$ cat src/rtl/led_pkg.sv
// Shared types and defaults for the LED blinker control path.
package led_pkg;

    typedef enum logic [1:0] {
        IDLE,
        DB_PRS,
        HELD,
        DB_REL
    } key_state_t;

    localparam int unsigned RATE_W_DEF = 2;

endpackage

$ cat src/rtl/key_sync.sv
// Two-flop synchroniser for an asynchronous single-bit input.
module key_sync #(
    parameter logic RST_VAL = 1'b0
) (
    input  logic clk,
    input  logic rst,
    input  logic d,
    output logic q
);

    logic meta;

    // Capture stage followed by the resolved output stage.
    always_ff @(posedge clk or posedge rst) begin
        if (rst) begin
            meta <= RST_VAL;
            q    <= RST_VAL;
        end else begin
            meta <= d;
            q    <= meta;
        end
    end

endmodule

$ cat src/rtl/key_rate_ctrl.sv
// Push-button front end: debounce, short/long press classification,
// and the blinker's rate select and enable registers.
module key_rate_ctrl
    import led_pkg::*;
#(
    parameter int unsigned DEBOUNCE_CYC = 1000000,
    parameter int unsigned LONG_CYC     = 50000000,
    parameter int unsigned KEY_ACT_LOW  = 1,
    parameter int unsigned RATE_W       = RATE_W_DEF
) (
    input  logic              clk,
    input  logic              rst,
    input  logic              key_in,
    output logic              key_level,
    output logic              key_press,
    output logic              key_release,
    output logic              key_long,
    output logic [RATE_W-1:0] rate_sel,
    output logic              blink_en
);

    localparam int unsigned DB_W   = $clog2(DEBOUNCE_CYC);
    localparam int unsigned HOLD_W = $clog2(LONG_CYC);
    localparam logic [DB_W-1:0]   DB_LAST   = DB_W'(DEBOUNCE_CYC - 1);
    localparam logic [HOLD_W-1:0] HOLD_LAST = HOLD_W'(LONG_CYC - 1);

    key_state_t        state, state_d;
    logic [DB_W-1:0]   db_cnt, db_cnt_d;
    logic [HOLD_W-1:0] hold_cnt, hold_cnt_d;
    logic [HOLD_W-1:0] hold_inc_c;
    logic              long_f, long_f_d;
    logic              level_d, press_d, release_d, long_d, en_d;
    logic [RATE_W-1:0] rate_d;
    logic              key_norm_c;
    logic              long_hit_c;
    logic              k;

    assign key_norm_c = (KEY_ACT_LOW != 0) ? ~key_in : key_in;
    assign hold_inc_c = (hold_cnt == HOLD_LAST) ? hold_cnt : hold_cnt + HOLD_W'(1);
    assign long_hit_c = (hold_cnt == HOLD_LAST) && !long_f;

    key_sync #(.RST_VAL(1'b0)) u_sync (
        .clk (clk),
        .rst (rst),
        .d   (key_norm_c),
        .q   (k)
    );

    // Next-state and next-output logic; release beats a coincident long pulse.
    always_comb begin
        state_d    = state;
        db_cnt_d   = db_cnt;
        hold_cnt_d = hold_cnt;
        long_f_d   = long_f;
        level_d    = key_level;
        press_d    = 1'b0;
        release_d  = 1'b0;
        long_d     = 1'b0;
        rate_d     = rate_sel;
        en_d       = blink_en;
        case (state)
            IDLE: begin
                if (k) begin
                    state_d  = DB_PRS;
                    db_cnt_d = '0;
                end
            end
            DB_PRS: begin
                if (!k) begin
                    state_d = IDLE;
                end else if (db_cnt == DB_LAST) begin
                    state_d    = HELD;
                    press_d    = 1'b1;
                    level_d    = 1'b1;
                    hold_cnt_d = '0;
                    long_f_d   = 1'b0;
                end else begin
                    db_cnt_d = db_cnt + DB_W'(1);
                end
            end
            HELD: begin
                hold_cnt_d = hold_inc_c;
                if (long_hit_c) begin
                    long_d   = 1'b1;
                    long_f_d = 1'b1;
                end
                if (!k) begin
                    state_d  = DB_REL;
                    db_cnt_d = '0;
                end
            end
            DB_REL: begin
                hold_cnt_d = hold_inc_c;
                if (!k && db_cnt == DB_LAST) begin
                    state_d   = IDLE;
                    release_d = 1'b1;
                    level_d   = 1'b0;
                    if (long_f) begin
                        en_d = ~blink_en;
                    end else begin
                        rate_d = rate_sel + RATE_W'(1);
                    end
                end else begin
                    if (k) begin
                        state_d = HELD;
                    end else begin
                        db_cnt_d = db_cnt + DB_W'(1);
                    end
                    if (long_hit_c) begin
                        long_d   = 1'b1;
                        long_f_d = 1'b1;
                    end
                end
            end
            default: begin
                state_d = IDLE;
            end
        endcase
    end

    // State, counters and registered outputs.
    always_ff @(posedge clk or posedge rst) begin
        if (rst) begin
            state       <= IDLE;
            db_cnt      <= '0;
            hold_cnt    <= '0;
            long_f      <= 1'b0;
            key_level   <= 1'b0;
            key_press   <= 1'b0;
            key_release <= 1'b0;
            key_long    <= 1'b0;
            rate_sel    <= '0;
            blink_en    <= 1'b1;
        end else begin
            state       <= state_d;
            db_cnt      <= db_cnt_d;
            hold_cnt    <= hold_cnt_d;
            long_f      <= long_f_d;
            key_level   <= level_d;
            key_press   <= press_d;
            key_release <= release_d;
            key_long    <= long_d;
            rate_sel    <= rate_d;
            blink_en    <= en_d;
        end
    end

endmodule

$ cat config.mk
export PLATFORM = asap7
export DESIGN_NAME = key_rate_ctrl
export DESIGN_NICKNAME = d
export VERILOG_FILES = /design/src/rtl/led_pkg.sv /design/src/rtl/key_sync.sv /design/src/rtl/key_rate_ctrl.sv
export SDC_FILE = /design/constraint.sdc
export NUM_CORES = 1
export LEC_CHECK = 0
export BUFFER_PORTS_ARGS = -buffer_cell BUFx4_ASAP7_75t_R
export CAP_MARGIN = 5
export CORE_MARGIN = 1
export CORE_UTILIZATION = 57
export CORNER = BC
export DETAILED_ROUTE_END_ITERATION = 6
export GPL_TIMING_DRIVEN = 1
export PLACE_DENSITY = 0.76
export SLEW_MARGIN = 20
export SYNTH_ARGS = -nofsm -noshare
export SYNTH_HDL_FRONTEND = slang
export SYNTH_SLANG_ARGS = --single-unit
$ cat constraint.sdc
# times in ps, capacitances in fF
create_clock -name clk -period 305 [get_ports clk]
set_clock_uncertainty 15 [all_clocks]
set_input_delay 45.75 -clock clk [delete_from_list [all_inputs] [get_ports clk]]
set_output_delay 45.75 -clock clk [all_outputs]
set_load 2 [all_outputs]
==> impl_metrics.csv, run 1 <==
group,metric,value,unit
status,status,"finished, final reports clean",
yosys,ys.warnings.count,1,
floorplanning,coreArea,79.87,µm²
power,power.share.clock,46.0,%
clock_network,htreeDepth,3,
yosys,yosysTopAreaCell,"DFFASRHQNx1",
placed_design,io_buffer_count,9,
layout,drive_gt1_share,24.69,%
run,cap_viol_max_count,0,
power,p_sw_share,40.15,%
timing,finalCriticalPeriod,271.9,ps
yosys,synth_seq_cells,58,
floorplanning,num_rows,33,
setup_path,endpoint_kind,"register",
power,internal-power,236.8,µW
floorplanning,ios,10,
drt,drtIter0Drc,74,
placed_design,dp.final_hpwl,539.9,µm
power,power_frac_comb,10.0,%
setup_path,crit_required,324,ps
global_route,grt_first_pass_wirelength,1276,µm
timing,slew_viol_final,0,
timing,min_period_over_period,89.16,%
placed_design,gp_congestion,0.5616,
clock_network,clkTransAtPathRegs,27,ps
timing,fmax,3.677,GHz
yosys,synthCells,315,
power,p_total,395.7,µW
drt,wl_per_cell,1.600,µm
clock_network,clkLatencyLatePin,47,ps
yosys,synth_seq_area_share,47.63,%
setup_path,r2r_start,"hold_cnt[3]",
hold_path,hold_start,"key_in",
layout,finalInstanceArea,52.93,µm²
clock_network,numCtsBuffers,9,
timing,tightest_slew,150.2,ps
layout,area_growth,14.66,%
setup_path,worstPathMaxFanout,10,
floorplanning,die_area,121.0,µm²
power,seqPwrFrac,44.1,%
timing,grt_setup_unrepaired,"no",
placed_design,placed_area,51.28,µm²
yosys,synth.distinct_cells,32,
yosys,syn_area,46.16,µm²
layout,num_antenna_cells,0,
clock_network,post_cts_resized,0,
drt,wl_m3,395,µm
drt,vias,3092,
floorplanning,fp.dieH,11.00,µm
global_route,grt_pass1_vias,2927,
setup_path,crit_arrival,291,ps
timing,slew_headroom,53.05,%
power,p_sw,158.9,µW
clock_network,cts_sinks,58,
setup_path,cp-start-kind,"register",
clock_network,cts_tree,"done",
drt,viasPerCell,6.678,
drt,routed_wl,741,µm
yosys,synth.area.top_cells,"DFFASRHQNx1, OAI21x1, OR3x1, INVx1, AO21x1",
hold_path,hold_class,"in -> reg",
power,leakagePower,24.65,nW
yosys,synth.top_cell.area_share,47.63,%
yosys,syn_avg_cell_area,0.1465,µm²
layout,nets,395,
layout,fin_util,66.27,%
timing,hold_viol_final,0,
clock_network,clockBufferDepth,2,
setup_path,worstSetupPathType,"reg -> reg",
timing,setup_viol,0,
floorplanning,die_w,11.00,µm
drt,drcViolationCount,0,
power,powerDensity,7476,mW/mm²
clock_network,root_buffer,"BUFx2",
drt,first_pass_iters,4,
global_route,gr-total-overflow,0,
global_route,grtUsageTotal,7.997,%
timing,setup_tns,0,ps
floorplanning,initial_utilization,57.79,%
global_route,grt_max_degree,37,
drt,ant_nets,0,
drt,wl_m2,265,µm
power,peakVddDrop,1.797,mV
setup_path,startpoint,"hold_cnt[3]",
drt,wl_m4,63,µm
synthesized netlist by cell type (all sizes together):
library cell,instances
AO32,1
AND2,15
XNOR2,7
OR2,11
OA21,3
NOR3,2
OR3,25
AO31,1
DFFASRHQN,58
XOR2,8
OA222,1
NAND2,8
OAI21,22
TIEHI,1
AND4,4
INV,45
AND5,4
OA31,1
AND3,18
OR5,9
AO22,4
BUF,13
OA211,10
OR4,15
NOR2,9
AO21,20
layout by cell type, fill, tap and decap left out:
| cell | Yosys | routed |
|---|---|---|
| AND2x2 | 14 | 14 |
| AND2x4 | 1 | 1 |
| AND3x1 | 15 | 15 |
| AND3x2 | 3 | 3 |
| AND4x1 | 4 | 4 |
| AND5x1 | 4 | 4 |
| AO21x1 | 18 | 18 |
| AO21x2 | 2 | 2 |
| AO22x1 | 4 | 4 |
| AO31x2 | 1 | 1 |
| AO32x1 | 1 | 1 |
| BUFx2 | 5 | 11 |
| BUFx3 | 5 | 10 |
| BUFx4 | 0 | 9 |
| BUFx6f | 3 | 1 |
| CKINVDCx5p33 | 0 | 1 |
| DFFASRHQNx1 | 58 | 58 |
| INVx1 | 45 | 45 |
| INVx3 | 0 | 2 |
| INVx4 | 0 | 2 |
| INVx5 | 0 | 2 |
| NAND2x1 | 8 | 8 |
| NOR2x1 | 9 | 9 |
| NOR3x1 | 2 | 2 |
| OA211x2 | 10 | 10 |
| OA21x2 | 3 | 3 |
| OA222x2 | 1 | 1 |
| OA31x2 | 1 | 1 |
| OAI21x1 | 22 | 22 |
| OR2x2 | 11 | 11 |
| OR3x1 | 25 | 25 |
| OR4x1 | 15 | 15 |
| OR5x1 | 9 | 9 |
| TIEHIx1 | 1 | 58 |
| XNOR2x1 | 2 | 2 |
| XNOR2x2 | 5 | 5 |
| XOR2x2 | 8 | 8 |
worst max-delay path, cell delays in order (launching register included):
cell and delay [ps]:
DFFASRHQNx1 54, OR5x1 46, OR4x1 49, OR4x1 32
AO21x2 22, XOR2x2 26, AND2x4 13
final cells by class:
class / instances / area [µm²]
clock buffer: 9 / 0.6561
clock inverter: 7 / 0.8456
fill: 421 / 26.94
inverter: 45 / 1.968
multi-input combinational: 198 / 20.92
sequential: 58 / 21.99
tap: 66 / 1.925
tie: 58 / 2.537
timing repair buffer: 22 / 2.085
sequential cells by signal, summed over array words and instances, names as in the netlist:
name and cells:
key_level 1, db_cnt 20, u_sync.meta 1, hold_cnt 26
key_release 1, key_press 1, key_long 1, rate_sel 2
long_f 1, u_sync.q 1, state 2, blink_en 1
logic make-up after synthesis:
logic type	after synthesis	share of synthesized area, %
AND/OR/NAND/NOR	120	24.70
AO/OA/AOI/OAI	63	15.35
flip-flops	58	47.63
buffers and inverters	58	6.949
XOR/XNOR	15	5.275
other	1	0.09476
per-stage QoR:
stage | cells | hold slack [ps] | setup WS (ps)
final | 463 | 11.74 | 33.06
after detailed placement | 445 | 17.16 | 37.74
after CTS | 463 | 10.34 | 34.41
after floorplan | 372 | 15.83 | 44.05
after global routing | 463 | 8.947 | 27.87
after global placement | 445 | 16.20 | 39.96
power groups by stage:
stage               combinational (mW)  clock (mW)  sequential, mW
floorplan                       0.0297           0           0.181
global placement                0.0381           0           0.180
detailed placement              0.0387           0           0.180
CTS                             0.0392       0.183           0.174
global route                    0.0420       0.194           0.175
finish                          0.0395       0.182           0.174
final timing paths:
check,cells past startpoint,slack [ps],to
worst max-delay path,6,33,hold_cnt[23]
min in group asynchronous,2,23,key_level
worst min-delay path,4,12,u_sync.meta
max in group asynchronous,3,180,hold_cnt[4]
worst min register to register,1,17,u_sync.q
worst max register to register,6,33,hold_cnt[23]
repair_timing:
item / 4_1_cts / 5_1_grt
setup buffers: 0 / 0
hold buffers: 2 / 0
endpoints found under the hold margin: 1 / 0
per-layer routing:
| layer | vias to the layer above | track usage (%) | part of all wire, % |
|---|---|---|---|
| M1 | 1188 | - | - |
| M2 | 1745 | 17.79 | 36 |
| M3 | 141 | 16.81 | 53 |
| M4 | 18 | 2.115 | 8.5 |
| M5 | 0 | 2.335 | 2.2 |
| M6 | 0 | 0 | 0 |
| M7 | - | 0 | 0 |
(Power assumes the default switching activity.)
==> run 2, diff against run 1 <==
RECOVER_POWER = 25   (was not set)
==> run 2 against run 1 <==
Net effect: die area is the same; via count did not move; power shrank 0.13%.
==> impl_metrics.csv, run 2 (synthesis gave the netlist of run 1 again) <==
group,metric,value,unit
layout,drive_gt1_share,24.69,%
power,powerDensity,7477,mW/mm²
timing,hold_viol_final,0,
setup_path,endpoint_kind,"register",
drt,vias,3092,
setup_path,cp-start-kind,"register",
setup_path,cpPeakStageDelay,54,ps
clock_network,clkTransAtPathRegs,27,ps
layout,nets,395,
timing,slew_headroom,54.49,%
setup_path,startpoint,"hold_cnt[3]",
setup_path,path_cells,"OR5x1 > OR4x1 > OR4x1 > AO21x2 > XOR2x2 > AND2x4",
global_route,grtUsageTotal,7.997,%
global_route,grt.busiest_layer,"M2",
layout,reg.largest.list,"hold_cnt: 26 flops, db_cnt: 20 flops",
layout,final_cell_mix,"DFFASRHQNx1, TIEHIx1, INVx1, OR3x1, OAI21x1",
global_route,gr-total-overflow,0,
drt,ant_nets,0,
setup_path,worstSetupPathType,"reg -> reg",
global_route,grt_first_pass_wirelength,1276,µm
global_route,grt_pass1_vias,2927,
floorplanning,num_rows,33,
timing,slew_viol_final,0,
timing,finalCriticalPeriod,271.9,ps
placed_design,io_buffer_count,9,
power,leakagePower,24.56,nW
global_route,grtUsagem4,2.115,%
setup_path,slowest_stage,"DFFASRHQNx1",
layout,num_antenna_cells,0,
layout,area_growth,14.50,%
timing,fmax,3.677,GHz
power,peakVddDrop,1.797,mV
setup_path,crit_buf_inv,0,
drt,wl_per_cell,1.600,µm
floorplanning,fp.dieH,11.00,µm
timing,setup_viol,0,
drt,drtIter0Drc,74,
clock_network,post_cts_resized,0,
setup_path,crit_required,324,ps
timing,setup_tns,0,ps
floorplanning,die_w,11.00,µm
floorplanning,initial_utilization,57.79,%
clock_network,htreeDepth,3,
placed_design,dp.final_hpwl,539.9,µm
setup_path,path_common_cell,"OR4x1",
power,p_sw_share,40.18,%
clock_network,clkLatencyLatePin,47,ps
power,power.share.clock,46.0,%
clock_network,cts_tree,"done",
floorplanning,coreArea,79.87,µm²
layout,largest_register_ffs,26,
global_route,use_m3,16.81,%
run,cap_viol_max_count,0,
drt,drcViolationCount,0,
global_route,gr-usage-m2,17.79,%
clock_network,clockBufferDepth,2,
timing,layout_setup_ws,33.06,ps
clock_network,cts_sinks,58,
timing,grt_setup_unrepaired,"no",
power,power_frac_comb,9.9,%
drt,first_pass_iters,4,
layout,top_register,"hold_cnt",
floorplanning,die_area,121.0,µm²
drt,routed_wl,741,µm
power,p_sw,158.8,µW
clock_network,root_buffer,"BUFx2",
timing,tightest_slew,145.6,ps
placed_design,gp_congestion,0.5616,
timing,min_period_over_period,89.16,%
hold_path,hold_class,"in -> reg",
setup_path,worstPathMaxFanout,10,
setup_path,r2r_start,"hold_cnt[3]",
placed_design,place_ws,37.74,ps
setup_path,crit_family,"simple AND/OR/NAND/NOR gates",
power,internal-power,236.4,µW
global_route,grt_max_degree,37,
drt,viasPerCell,6.678,
clock_network,cts_setup_buffers,0,
power,seqPwrFrac,44.1,%
floorplanning,ios,10,
setup_path,crit_arrival,291,ps
hold_path,hold_start,"key_in",
clock_network,numCtsBuffers,9,
status,status,"finished, final reports clean",
run 2: cell types whose count changed in the layout (fill, tap and decap cells not counted):
cell | before | now
BUFx2 | 11 | 12
BUFx6f | 1 | 0
run 2: worst paths after layout:
kind	endpoint	slack (ps)	cells after the start
setup / recovery	hold_cnt[23]	33	6
hold / removal	u_sync.meta	12	4
setup reg to reg	hold_cnt[23]	33	6
hold reg to reg	u_sync.q	17	1
max in group asynchronous	hold_cnt[4]	153	3
min in group asynchronous	key_level	22	2
run 2: worst min-delay path, cell delays in order:
cell   delay, ps
BUFx2         10
BUFx4         16
BUFx2         12
INVx1          4
run 2: final cells by class:
class                      instances  area (µm²)
tie                               58       2.537
tap                               66       1.925
fill                             421       27.02
inverter                          45       1.968
timing repair buffer              22       2.012
clock buffer                       9      0.6561
sequential                        58       21.99
multi-input combinational        198       20.92
clock inverter                     7      0.8456
run 2: per-layer routing:
metal	part of all wire [%]	wire, µm	vias up
M7	0	0	-
M6	0	0	0
M5	2.2	16	0
M4	8.5	63	18
M3	53	395	141
M2	36	265	1745
M1	-	-	1188
run 2: stage by stage:
stage	area (µm²)	total power, mW	hold WS, ps	util [%]	std cells
floorplan	48.65	0.2104	15.83	-	372
global placement	51.28	0.2177	16.20	64.20	445
detailed placement	51.28	0.2182	17.16	64.20	445
CTS	52.93	0.3962	10.34	66.27	463
global route	52.85	0.4098	8.947	66.17	463
finish	52.85	0.3952	11.76	66.17	463
run 2: what timing repair did:
action,in CTS,in global routing
hold endpoints to repair,1,0
hold buffers,2,0
endpoints found under the setup margin,0,0
run 2: power by group through the flow:
stage          Combinational (mW)  Clock (mW)  Sequential [mW]
2_1_floorplan              0.0297           0            0.181
3_3_place_gp               0.0381           0            0.180
3_5_place_dp               0.0387           0            0.180
4_1_cts                    0.0392       0.183            0.174
5_1_grt                    0.0415       0.194            0.175
6_report                   0.0389       0.182            0.174
==> run 3, diff against run 2 <==
REMOVE_ABC_BUFFERS = 1   (was not set)
SYNTH_HIERARCHICAL = 1   (was not set)
SYNTH_MINIMUM_KEEP_SIZE = 0   (was not set)
==> run 3 against run 2 <==
Net effect: global-route usage rose by 1.0 points; synthesized cell count is 9.5% higher; die area grew 4.9%; via count increased by 9.6%; register-to-register slack worse by 18 ps; utilization decreased by 0.33 points; first-iteration DRC count rose by 57%; power grew 13%; largest power group unchanged.
==> impl_metrics.csv, run 3 <==
group,metric,value,unit
timing,tightest_slew,116.9,ps
global_route,grt_first_pass_wirelength,1456,µm
placed_design,dp.final_hpwl,635.6,µm
clock_network,numCtsBuffers,9,
run,cap_viol_max_count,0,
hold_path,hold_start,"key_in",
clock_network,clockBufferDepth,2,
timing,min_period_over_period,95.02,%
hold_path,hold_class,"in -> reg",
setup_path,r2r_end,"blink_en",
hold_path,hold_depth,3,
clock_network,cts_tree,"done",
setup_path,ff2ff_path_depth,6,
clock_network,clkLatencyLatePin,44,ps
global_route,grt_max_degree,21,
yosys,yosysMostFrequentCell,"DFFASRHQNx1",
floorplanning,ios,10,
placed_design,place.detailed.instances,473,
setup_path,endpoint_kind,"register",
floorplanning,num_rows,34,
layout,num_antenna_cells,0,
global_route,gr-total-overflow,0,
timing,setup_tns,0,ps
layout,finalNonFillerCells,492,
drt,wl_m2,305,µm
setup_path,worstPathMaxFanout,7,
placed_design,io_buffer_count,9,
yosys,ys.warnings.count,33,
setup_path,crit_arrival,307,ps
timing,slew_viol_final,0,
floorplanning,fp.dieH,11.27,µm
timing,grt_setup_unrepaired,"no",
layout,nets,422,
timing,holdWs,3.604,ps
yosys,yosysTopAreaCell,"DFFASRHQNx1",
power,leakagePower,26.01,nW
drt,vias,3389,
status,status,"finished, final reports clean",
power,powerDensity,8033,mW/mm²
drt,wl_m3,456,µm
layout,reg.largest.list,"hold_cnt: 26 flops, db_cnt: 20 flops",
drt,viasPerCell,6.888,
drt,drcViolationCount,0,
yosys,syn_avg_cell_area,0.1418,µm²
floorplanning,die_w,11.27,µm
yosys,syn_area,48.93,µm²
layout,fin_util,65.84,%
layout,top_register,"hold_cnt",
hold_path,min_to,"u_sync/meta",
floorplanning,die_area,126.9,µm²
yosys,synth_common_cells,"DFFASRHQNx1, INVx1, OR3x1, AO21x1, OAI21x1",
yosys,synthCells,345,
power,peakVddDrop,2.557,mV
global_route,grt_pass1_vias,3209,
timing,hold_viol_final,0,
drt,ant_nets,0,
yosys,synth.area.top_cells,"DFFASRHQNx1, OAI21x1, OR3x1, AO21x1, OR4x1",
setup_path,crit_required,322,ps
drt,drtIter0Drc,116,
yosys,ys_async_sr_fraction,100.0,%
clock_network,root_buffer,"BUFx2",
clock_network,post_cts_resized,0,
yosys,synth.top_cell.area_share,44.93,%
floorplanning,initial_utilization,57.72,%
setup_path,worstSetupPathType,"reg -> reg",
setup_path,cp-start-kind,"register",
drt,wl_m4,65,µm
timing,setup_viol,0,
timing,fmax,3.451,GHz
layout,area_growth,14.07,%
yosys,ys.flop_type,"DFFASRHQNx1",
drt,first_pass_iters,4,
floorplanning,coreArea,84.77,µm²
layout,largest_register_ffs,26,
yosys,synth_seq_area_share,44.93,%
timing,slew_headroom,63.46,%
clock_network,htreeDepth,3,
setup_path,r2r_start,"db_cnt[0]",
clock_network,clkTransAtPathRegs,20,ps
layout,finalInstanceArea,55.81,µm²
drt,wl_per_cell,1.728,µm
placed_design,gp_congestion,0.5544,
setup_path,regToRegSetupSlack,15,ps
layout,drive_gt1_share,20.99,%
global_route,grtUsageTotal,9.023,%
layout,final_cell_mix,"DFFASRHQNx1, TIEHIx1, INVx1, OR3x1",
yosys,synth.distinct_cells,35,
drt,routed_wl,850,µm
yosys,synth_seq_cells,58,
placed_design,placed_area,53.84,µm²
timing,finalCriticalPeriod,289.8,ps
clock_network,cts_sinks,58,
==> run 3: worst max-delay path by stage <==
stage / startpoint / end / slack (ps) / cells after the start
5_1_grt: hold_cnt[0] / hold_cnt[2] / 10 / 7
3_3_place_gp: db_cnt[0] / rate_sel[0] / 25 / 6
4_1_cts: db_cnt[0] / rate_sel[0] / 15 / 6
2_1_floorplan: db_cnt[0] / db_cnt[12] / -2 / 7
6_report: db_cnt[0] / blink_en / 15 / 6
3_5_place_dp: db_cnt[0] / rate_sel[0] / 20 / 6
==> run 3: cell families (layout without fill, tap and decap cells) <==
group | count (synthesis) | count (layout) | synth area share, %
and+or+nand+nor | 123 | 123 | 23.75
AOI/OAI and AO/OA | 90 | 90 | 21.22
buffers and inverters | 65 | 88 | 7.598
DFF | 58 | 58 | 44.93
xor gates and xnor gates | 7 | 7 | 2.324
other | 2 | 58 | 0.1788
==> run 3: where the power goes <==
group	switching [mW]	internal [mW]
clock	0.102	0.135
sequential	0.00758	0.167
combinational	0.0251	0.0123
==> run 3: layout make-up <==
type,instances,area [µm²]
Tap cell,68,1.983
Multi-Input combinational cell,220,23.14
Clock buffer,16,1.793
Fill cell,479,28.96
Sequential cell,58,21.99
Tie cell,58,2.537
Timing Repair Buffer,24,2.172
Inverter,48,2.202
==> run 3: critical path: stages, from the launching register on <==
cell and delay [ps]:
DFFASRHQNx1 62, OR5x1 43, OR2x2 28, OR4x1 43, OR3x1 37, OR3x1 25
XNOR2x2 21
==> run 3: what timing repair did <==
item	in CTS	in global routing
hold endpoints to repair	3	0
hold buffers	3	0
setup buffers	0	0
==> run 3: per-stage QoR <==
| stage | power [mW] | worst slack [ps] |
|---|---|---|
| final | 0.4484 | 15.20 |
| after global routing | 0.4604 | 9.623 |
| after CTS | 0.4504 | 15.47 |
| after floorplan | 0.2092 | -2.206 |
| after global placement | 0.2157 | 24.96 |
| after detailed placement | 0.2162 | 19.83 |
==> run 3: metal layers <==
layer	GRT usage, %	share of wire, %	up-vias
M2	19.79	36	1883
M3	19.45	54	184
M4	1.744	7.6	26
M1	-	-	1296
M6	0	0	0
M7	0	0	-
M5	2.983	2.6	0
